File: src/rtl/mult_issue.sv
`default_nettype none
// ============================================================================
// Module      : mult_issue
// Description : Single-outstanding operand issuer for an external multiplier.
//               IDLE -> ISSUE -> HOLD; optional ISSUE watchdog enabled by
//               defining MULT_ISSUE_TIMEOUT_EN.
// Revision    : 1.0 - initial release
// ============================================================================
module mult_issue #(
    parameter int TIMEOUT = 8
) (
    input  logic        clk,
    input  logic        reset,
    input  logic        in_valid,
    output logic        in_ready,
    input  logic [7:0]  in_a,
    input  logic [7:0]  in_b,
    output logic [7:0]  mul_a,
    output logic [7:0]  mul_b,
    output logic        mul_start,
    input  logic        mul_done,
    input  logic [15:0] mul_result,
    output logic        out_valid,
    input  logic        out_ready,
    output logic [15:0] out_result,
    output logic        out_err,
    output logic        busy
);

    typedef enum logic [1:0] {
        ST_IDLE  = 2'd0,
        ST_ISSUE = 2'd1,
        ST_HOLD  = 2'd2
    } state_t;

    state_t      r_state;
    logic        r_in_ready;
    logic        r_mul_start;
    logic        r_out_valid;
    logic        r_busy;
    logic [7:0]  r_mul_a;
    logic [7:0]  r_mul_b;
    logic [15:0] r_out_result;

    if ((TIMEOUT < 5) || (TIMEOUT > 255)) begin : g_timeout_range
        $error("mult_issue: TIMEOUT must lie in 5..255");
    end

`ifdef MULT_ISSUE_TIMEOUT_EN
    // Abort fires on the ISSUE edge where the count has reached TIMEOUT-1,
    // i.e. after exactly TIMEOUT cycles of mul_start high.
    localparam logic [7:0] C_TMO_LAST = 8'(TIMEOUT - 1);

    logic [7:0] r_tmo_cnt;
    logic       r_out_err;
`endif

    always_ff @(posedge clk) begin
        if (reset) begin
            r_state      <= ST_IDLE;
            r_in_ready   <= 1'b1;
            r_mul_start  <= 1'b0;
            r_out_valid  <= 1'b0;
            r_busy       <= 1'b0;
            r_mul_a      <= 8'd0;
            r_mul_b      <= 8'd0;
            r_out_result <= 16'd0;
`ifdef MULT_ISSUE_TIMEOUT_EN
            r_tmo_cnt    <= 8'd0;
            r_out_err    <= 1'b0;
`endif
        end else begin
            case (r_state)
                ST_IDLE: begin
                    if (in_valid) begin
                        r_mul_a     <= in_a;
                        r_mul_b     <= in_b;
                        r_mul_start <= 1'b1;
                        r_in_ready  <= 1'b0;
                        r_busy      <= 1'b1;
                        r_state     <= ST_ISSUE;
`ifdef MULT_ISSUE_TIMEOUT_EN
                        r_tmo_cnt   <= 8'd0;
`endif
                    end
                end

                ST_ISSUE: begin
                    if (mul_done) begin
                        r_out_result <= mul_result;
                        r_mul_start  <= 1'b0;
                        r_out_valid  <= 1'b1;
                        r_state      <= ST_HOLD;
`ifdef MULT_ISSUE_TIMEOUT_EN
                        r_out_err    <= 1'b0;
                    end else if (r_tmo_cnt == C_TMO_LAST) begin
                        r_out_result <= 16'd0;
                        r_mul_start  <= 1'b0;
                        r_out_valid  <= 1'b1;
                        r_out_err    <= 1'b1;
                        r_state      <= ST_HOLD;
                    end else begin
                        r_tmo_cnt    <= r_tmo_cnt + 8'd1;
`endif
                    end
                end

                ST_HOLD: begin
                    // in_ready returns only after the product has left,
                    // so there is never a same-edge bypass into ISSUE.
                    if (out_ready) begin
                        r_out_valid <= 1'b0;
                        r_in_ready  <= 1'b1;
                        r_busy      <= 1'b0;
                        r_state     <= ST_IDLE;
                    end
                end

                default: begin
                    r_state     <= ST_IDLE;
                    r_in_ready  <= 1'b1;
                    r_mul_start <= 1'b0;
                    r_out_valid <= 1'b0;
                    r_busy      <= 1'b0;
                end
            endcase
        end
    end

    assign in_ready   = r_in_ready;
    assign mul_a      = r_mul_a;
    assign mul_b      = r_mul_b;
    assign mul_start  = r_mul_start;
    assign out_valid  = r_out_valid;
    assign out_result = r_out_result;
    assign busy       = r_busy;

`ifdef MULT_ISSUE_TIMEOUT_EN
    assign out_err = r_out_err;
`else
    assign out_err = 1'b0;
`endif

endmodule
`default_nettype wire

File: config.mk
export PLATFORM = ihp-sg13g2
export DESIGN_NAME = mult_issue
export DESIGN_NICKNAME = d
export VERILOG_FILES = /design/src/rtl/mult_issue.sv
export SDC_FILE = /design/constraint.sdc
export NUM_CORES = 1
export LEC_CHECK = 0
export ABC_CLOCK_PERIOD_IN_PS = 900
export BUFFER_PORTS_ARGS = -buffer_cell sg13g2_buf_2
export CAP_MARGIN = 20
export CORE_MARGIN = 20
export CORE_UTILIZATION = 46
export CTS_BUF_LIST = sg13g2_buf_2 sg13g2_buf_4 sg13g2_buf_8
export CTS_CLUSTER_DIAMETER = 40
export DETAILED_ROUTE_END_ITERATION = 7
export PLACE_DENSITY = 0.79
export SYNTH_ARGS = -nofsm -noshare
export SYNTH_HDL_FRONTEND = slang
export SYNTH_SLANG_ARGS = --single-unit
File: constraint.sdc
create_clock -name clk -period 0.9 [get_ports clk]
set_clock_uncertainty 0.05 [all_clocks]
set_input_delay 0.045 -clock clk [delete_from_list [all_inputs] [get_ports clk]]
set_output_delay 0.045 -clock clk [all_outputs]
set_load 0.02 [all_outputs]
==> results of run 1 <==
-- layout make-up --
cell class,instances,area share (%)
clock buffer,13,3.66
clock inverter,2,0.239
inverter,1,0.119
multi-input combinational,100,26.6
sequential,38,40.9
tie,39,6.21
timing repair buffer,101,22.2
-- routing by layer --
layer	global-route usage, %	part of all wire [%]	vias to the layer above
Metal1	-	-	767
Metal4	0	0.11	0
Metal2	12.9	50	525
Metal3	10.3	50	2
Metal5	0	0	-
-- power groups by stage --
stage | clock network [mW] | registers (mW) | logic, mW
global placement | 0 | 2.45 | 0.447
finish | 0.846 | 2.43 | 0.478
floorplan | 0 | 2.50 | 0.223
CTS | 0.878 | 2.43 | 0.467
detailed placement | 0 | 2.46 | 0.454
global route | 0.953 | 2.43 | 0.517
-- cells in the final DEF, fill, tap and decap left out, drive strengths merged --
cell type	netlist	final
nand2b	2	2
dfrbpq	38	38
nand2	4	4
a22oi	1	1
inv	1	3
nand3b	1	1
nor2b	32	32
or2	2	2
dlygate4sd3	0	2
nor2	3	3
and2	16	16
o21ai	2	2
tielo	1	1
buf	9	112
a21oi	5	5
tiehi	1	38
mux2	32	32
-- cell families after synthesis --
| family | synth area share (%) |
|---|---|
| AND/OR/NAND/NOR | 17.1 |
| flip-flops | 58.1 |
| multiplexers | 18.5 |
| buffers and inverters | 3.51 |
| AO/OA/AOI/OAI | 2.32 |
| other | 0.453 |
-- sequential cells by signal (all words and copies together), names as in the netlist --
name / count
mul_b: 8
in_ready: 1
r_state: 2
out_valid: 1
mul_a: 8
mul_start: 1
busy: 1
out_result: 16
-- critical path, stage by stage (launching register included) --
cell,delay [ps]
dfrbpq_2,190
nand3b_1,160
buf_8,130
buf_8,80
mux2_1,140
and2_1,90
-- metrics by stage --
stage	setup slack [ps]	hold WS, ps	instance area [sq um]	TNS [ps]	utilization [%]
finish	-39.8	26.0	4560	-386	69.1
floorplan	-44.0	106	3470	-396	-
global route	-86.4	6.79	4560	-1170	69.1
CTS	-14.9	17.3	4490	-49.0	68.2
detailed placement	-19.7	216	4240	-28.0	64.4
global placement	20.7	216	4240	0	64.3
-- worst min-delay path by stage --
stage	cells past startpoint	slack [ps]	from	end
6_report	3	30	in_b[6]	mul_b[6]
4_1_cts	3	20	in_b[6]	mul_b[6]
3_3_place_gp	4	220	out_ready	r_state[1]
5_1_grt	3	7	in_a[1]	mul_a[1]
2_1_floorplan	2	110	in_valid	r_state[0]
3_5_place_dp	4	220	out_ready	r_state[1]
-- repair_timing --
action	in CTS	in global routing
endpoints found under the setup margin	10	22
setup buffers	3	4
pin swaps	0	1
resized for setup	2	4
hold buffers	2	0
endpoints found under the hold margin	2	0
==> flow_metrics.tcl, run 1 <==
set metrics [dict create \
    synth_area_leaders "dfrbpq_1 (58%), mux2_1 (14%), nor2b_1 (9.1%)" \
    die_h_um 123 \
    hold_viol 0 \
    ys_seq_area_share_pct 58.1 \
    r2r_cells 5 \
    area_growth_pct 42.3 \
    yosys_register_bits 38 \
    cts_max_level 3 \
    drt_wl_total_um 6160 \
    powerDensity_nw_per_um2 824 \
    setup.worst_path.end "out_result[15]" \
    drv_cap 0 \
    clock_latency_ps 220 \
    worstMarginPinSlew_ps 179 \
    grt_max_degree 9 \
    rsz0062_at_grt "true" \
    vias 1294 \
    yosysWarningCount 1 \
    drtIter0Drc 64 \
    io_pins 74 \
    synth_most_common_cell "dfrbpq_1" \
    synthCells 150 \
    wl_metal4_um 7 \
    worstSetupStartpointType "register" \
    n_fill_cell 316 \
    detail_route.vias_per_cell 4.40 \
    p_total_mw 3.75 \
    timing.rr.start "r_state[1]" \
    power.leakage_nw 157 \
    slew-limit-headroom_pct 92.9 \
    synth_top_area_share_pct 58.1 \
    synth.cell_area_sq_um 3200 \
    die_area_sq_um 15200 \
    drive_above_1_share_pct 35.4 \
    r2r_end "out_result[15]" \
    pwr-share-clk_pct 22.5 \
    final.period_utilization_pct 104 \
    metal2_length_um 3100 \
    ant_nets 0 \
    status "finished, violations left" \
    cp_max_fo 7 \
    worstSetupPathType "reg -> reg" \
    hpwlAfterDp_um 4940 \
    drtPass1Iterations 4 \
    synth_ff_type "dfrbpq_1" \
    drc 0 \
    swShare_pct 16.5 \
    drv_fanout 0 \
    nets 327 \
    p_switching_mw 0.620 \
    synth_area_leader_cell "dfrbpq_1" \
    cts_max_path_buffers 2 \
    cts_buffers 9 \
    endpoint_kind "register" \
    portBuffers 72 \
    syn_area_per_cell_sq_um 21.3 \
    fp.coreArea_sq_um 6590 \
    synth_cell_type_count 23 \
    clock-sinks 38 \
    setup_viol_count_final 16 \
    worstSetupStartpoint "r_state[1]" \
    intPower_mw 3.13 \
    post-place-cells 270 \
    max_freq_mhz 1060 \
    root_buffer "buf_4" \
    multiInputGateArea_sq_um 1210 \
    cts_tree "done" \
    required_ps 960 \
    row_count 21 \
    n_antenna_cell 0 \
    routabilityCongestion 0.571 \
    yosys-top-cells-count "dfrbpq_1 (38), nor2b_1 (32), mux2_1 (25)" \
    peakVddDrop_uv 7480 \
    slew_violations 0 \
    grt_antenna_before_repair 0 \
    route.metal3.wl_um 3060 \
    regToRegSetupSlack_ps -40 \
    wl_per_cell_um 21.0 \
    grt_pass1_wl_um 9400 \
    start_util_pct 48.6 \
    seqCellArea_sq_um 1870 \
    first_global_vias 1472 \
    nWellTaps 0 \
    fin_ws_ps -39.8 \
    hold_class "in -> reg" \
    seqPwrFrac_pct 64.7 \
    violations "setup timing" \
    fp.dieW_um 123 \
    fin_cells 294 \
    cts.clk_slew.worst_paths_ps 40 \
    track_usage_pct 5.73 \
    critPathArrivalTime_ps 1000 \
    grt_overflow 0 \
    power_frac_comb_pct 12.8 \
    period_minus_slack_ps 940 \
]
Note: power is estimated with default switching activity, not from simulation.
==> run 2: changes to the inputs <==
- PLACE_DENSITY: 0.79 -> default
- PLACE_DENSITY_LB_ADDON: default -> 0.12
==> run 2 against run 1 <==
  * The flow now finishes without violations
  * Critical path type unchanged
  * Final cell count decreased by 2.4%
  * Register-to-register slack better by 50 ps
  * Via count fell by 0.62%
  * Fmax grew 5.5%
  * Setup slack better by 49 ps
  * Combinational power decreased by 5.6%
  * Sequential share of layout area is 1.1 points higher
  * Power fell by 0.39%
==> flow_metrics.tcl, run 2 (synthesized netlist as in run 1, its figures left out) <==
set metrics [dict create \
    status "completed" \
    endpoint_kind "register" \
    intPower_mw 3.13 \
    grt_antenna_before_repair 0 \
    required_ps 960 \
    drtPass1Iterations 4 \
    worstSetupStartpointType "register" \
    setup.worst_path.end "mul_b[0]" \
    drc 0 \
    seqCellArea_sq_um 1870 \
    cts_buffers 9 \
    worstMarginPinSlew_ps 161 \
    drt_wl_total_um 5770 \
    period_minus_slack_ps 891 \
    routabilityCongestion 0.546 \
    cts.clk_slew.worst_paths_ps 40 \
    rsz0062_at_grt "true" \
    fp.coreArea_sq_um 6590 \
    whs_ps 2.92 \
    slew-limit-headroom_pct 93.6 \
    die_area_sq_um 15200 \
    peakVddDrop_uv 5050 \
    cts_max_path_buffers 2 \
    slowest_stage "dfrbpq_2" \
    drive_above_1_share_pct 37.6 \
    final_common_cell "buf_2" \
    largest_register_ffs 16 \
    n_fill_cell 336 \
    max_freq_mhz 1120 \
    cp_max_fo 5 \
    multiInputGateArea_sq_um 1210 \
    worstSetupStartpoint "r_state[0]" \
    root_buffer "buf_4" \
    io_pins 74 \
    slew_violations 0 \
    final.period_utilization_pct 99.0 \
    worstSetupPathType "reg -> reg" \
    swShare_pct 16.3 \
    setup_viol_count_final 0 \
    grt_overflow 0 \
    clock_latency_ps 210 \
    die_h_um 123 \
    final_cell_area_sq_um 4440 \
    tns_ps 0 \
    hold_viol 0 \
    r2r_cells 4 \
    hpwlAfterDp_um 4830 \
    r2r_end "mul_b[0]" \
    fin_ws_ps 9.28 \
    wl_per_cell_um 20.1 \
    nets 319 \
    dp_slack_ps -48.6 \
    p_switching_mw 0.607 \
    drtIter0Drc 27 \
    regToRegSetupSlack_ps 9 \
    ant_nets 0 \
    critPathArrivalTime_ps 950 \
    timing.rr.start "r_state[0]" \
    portBuffers 72 \
    p_total_mw 3.74 \
    cts_tree "done" \
    fin_cells 287 \
    hold_class "in -> reg" \
    track_usage_pct 5.52 \
    area_growth_pct 38.6 \
    power_frac_comb_pct 12.1 \
    cts_max_level 3 \
    place_area_sq_um 4200 \
    grt_pass1_wl_um 9090 \
    final_cell_mix "buf_2 (81), tiehi (38), dfrbpq_1 (36)" \
    row_count 21 \
    seqPwrFrac_pct 64.9 \
    nWellTaps 0 \
    first_global_vias 1448 \
    start_util_pct 48.6 \
    clock-sinks 38 \
    max_stage_delay_ps 190 \
    drv_cap 0 \
    fp.dieW_um 123 \
    n_antenna_cell 0 \
    utilization_pct 67.3 \
    cp_num_buf_inv 1 \
    drv_fanout 0 \
    crit_cells 4 \
    power.leakage_nw 160 \
    worstPathCellList "nand2b_2 -> nor2_2 -> buf_4 -> mux2_2" \
    powerDensity_nw_per_um2 842 \
    post-place-cells 269 \
    detail_route.vias_per_cell 4.48 \
    cpLargestDelayFamily "simple AND/OR/NAND/NOR gates" \
    pwr-share-clk_pct 23.1 \
    vias 1286 \
    grt_max_degree 9 \
]
-- run 2: power groups by stage --
stage | combinational, mW | clock, mW | sequential [mW]
finish | 0.451 | 0.862 | 2.42
global route | 0.488 | 0.960 | 2.43
CTS | 0.448 | 0.889 | 2.43
detailed placement | 0.442 | 0 | 2.45
global placement | 0.438 | 0 | 2.45
floorplan | 0.223 | 0 | 2.50
-- run 2: area by class of cell --
class | instances | area share (%)
Inverter | 1 | 0.123
Multi-Input combinational cell | 100 | 27.4
Clock buffer | 14 | 3.97
Timing Repair Buffer | 93 | 19.9
Tie cell | 39 | 6.38
Sequential cell | 38 | 42.0
Clock inverter | 2 | 0.245
-- run 2: worst min-delay path by stage --
stage | start | endpoint | depth (start not counted)
global route | out_ready | r_state[1] | 4
finish | out_ready | r_state[1] | 4
detailed placement | out_ready | r_state[1] | 4
floorplan | in_valid | r_state[0] | 2
CTS | out_ready | r_state[1] | 4
global placement | out_ready | r_state[1] | 4
-- run 2: layer usage --
metal   GRT usage, %  routed length, um  vias up
Metal4             0                 18        0
Metal5             0                  0        -
Metal1             -                  -      754
Metal3          9.06               2630        4
Metal2          13.6               3120      528
-- run 2: worst register-to-register path: stages (launching register included) --
cell      delay [ps]
dfrbpq_2         190
nand2b_2         110
nor2_2           110
buf_4            150
mux2_2           180
-- run 2: timing repair --
| item | CTS | global route |
|---|---|---|
| hold buffers | 0 | 0 |
| gates resized for setup | 0 | 4 |
| setup buffers | 3 | 0 |
| endpoints found under the setup margin | 17 | 22 |
| pin swaps | 1 | 0 |
==> run 3: changes to the inputs <==
- CELL_PAD_IN_SITES_DETAIL_PLACEMENT: default -> 0
- CELL_PAD_IN_SITES_GLOBAL_PLACEMENT: default -> 2
- CORE_UTILIZATION: 46 -> 30
- PLACE_DENSITY: default -> 0.88
- PLACE_DENSITY_LB_ADDON: 0.12 -> default
==> run 3 against run 2 <==
  * Non-clock buffer count grew 2
  * Sequential power barely moved
  * Register-to-register slack hardly changed
  * Setup slack improved by 10 ps
  * Power up 0.16%
  * Flip-flop and latch count did not move
  * Final area increased by 1.2%
  * Critical path type unchanged
==> flow_metrics.tcl, run 3 (synthesized netlist as in run 1, its figures left out) <==
set metrics [dict create \
    status "completed" \
    die_area_sq_um 20500 \
    max_freq_mhz 1140 \
    row_count 26 \
    powerDensity_nw_per_um2 834 \
    start_util_pct 31.7 \
    wl_per_cell_um 22.1 \
    fp.coreArea_sq_um 10100 \
    cts_max_level 3 \
    wl_metal4_um 24 \
    grt_max_degree 9 \
    n_fill_cell 616 \
    p_total_mw 3.74 \
    detail_route.vias_per_cell 4.47 \
    slew_violations 0 \
    worstSetupPathType "reg -> reg" \
    final.period_utilization_pct 97.9 \
    first_global_vias 1467 \
    regToRegSetupSlack_ps 20 \
    rsz0062_at_grt "true" \
    utilization_pct 44.5 \
    nWellTaps 0 \
    period_minus_slack_ps 881 \
    cts_buffers 9 \
    metal2_length_um 3190 \
    fp.dieW_um 143 \
    drtPass1Iterations 4 \
    peakVddDrop_uv 4360 \
    critPathArrivalTime_ps 940 \
    cts.clk_slew.worst_paths_ps 40 \
    timing.rr.start "r_state[0]" \
    worstSetupStartpointType "register" \
    endpoint_kind "register" \
    grt_overflow 0 \
    route.metal3.wl_um 3160 \
    routabilityCongestion 0.525 \
    grt_antenna_before_repair 0 \
    swShare_pct 16.5 \
    n_antenna_cell 0 \
    io_pins 74 \
    final_common_cell "buf_2" \
    largest_register_ffs 16 \
    drv_cap 0 \
    area_growth_pct 40.2 \
    worstMarginPinSlew_ps 202 \
    fin_cells 288 \
    die_h_um 143 \
    r2r_end "mul_a[7]" \
    drv_fanout 0 \
    root_buffer "buf_4" \
    power_frac_comb_pct 12.5 \
    clock_latency_ps 220 \
    seqPwrFrac_pct 64.8 \
    hold_viol 0 \
    setup_viol_count_final 0 \
    worstSetupStartpoint "r_state[0]" \
    pwr-share-clk_pct 22.7 \
    drive_above_1_share_pct 36.8 \
    track_usage_pct 4.40 \
    post-place-cells 269 \
    ant_nets 0 \
    cts_tree "done" \
    vias 1287 \
    grt_pass1_wl_um 9500 \
    nets 321 \
    required_ps 960 \
    drt_wl_total_um 6380 \
    whs_ps 12.5 \
    hold_class "in -> reg" \
    tns_ps 0 \
    portBuffers 72 \
    drc 0 \
    clock-sinks 38 \
    slew-limit-headroom_pct 91.9 \
    cts_max_path_buffers 2 \
    cp_max_fo 8 \
    hpwlAfterDp_um 5220 \
    intPower_mw 3.12 \
    p_switching_mw 0.619 \
    final_cell_mix "buf_2 (79), tiehi (38), dfrbpq_1 (36)" \
    setup.worst_path.end "mul_a[7]" \
    r2r_cells 5 \
    drtIter0Drc 61 \
    power.leakage_nw 377 \
]
[run 3: layer usage]
layer | GRT usage [%] | part of all wire (%) | up-vias
Metal4 | 0 | 0.38 | 0
Metal1 | - | - | 753
Metal3 | 7.81 | 50 | 4
Metal2 | 10.0 | 50 | 530
Metal5 | 0 | 0 | -
[run 3: worst min-delay path by stage]
stage / from / to / slack (ps) / cells past startpoint
floorplan: in_valid / r_state[0] / 110 / 2
global placement: out_ready / r_state[1] / 220 / 4
detailed placement: out_ready / r_state[1] / 230 / 4
CTS: mul_done / r_state[0] / 4 / 3
global route: in_a[7] / mul_a[7] / 9 / 3
finish: mul_done / r_state[0] / 10 / 3
[run 3: critical path, stage by stage, from the launching register on]
cell,delay (ps)
dfrbpq_2,190
nand2b_2,110
nor2_2,80
buf_8,110
buf_16,80
mux2_1,140
[run 3: final cells by class]
cell class	instances	area (sq um)	area share, %
Clock inverter	2	10.9	0.242
Tie cell	39	283	6.30
Inverter	1	5.44	0.121
Clock buffer	13	167	3.72
Sequential cell	38	1870	41.5
Multi-Input combinational cell	100	1210	27.0
Timing Repair Buffer	95	945	21.1
[run 3: metrics by stage]
stage,worst slack [ps],cell area (sq um)
after floorplan,-44.0,3470
after global placement,18.6,4230
after detailed placement,0.743,4230
after CTS,-6.84,4470
after global routing,-46.5,4490
final,19.2,4490
[run 3: power by group through the flow]
stage	Combinational (mW)	Clock, mW	Sequential [mW]
floorplan	0.223	0	2.50
global placement	0.454	0	2.45
detailed placement	0.455	0	2.46
CTS	0.473	0.891	2.43
global route	0.511	0.949	2.43
finish	0.469	0.848	2.43
[run 3: repair_timing]
| action | CTS | global route |
|---|---|---|
| hold buffers | 1 | 0 |
| pin swaps | 0 | 1 |
| endpoints found under the setup margin | 12 | 22 |
| gates cloned | 0 | 0 |
| setup buffers | 0 | 3 |
| resized for setup | 3 | 2 |
| hold endpoints to repair | 1 | 0 |
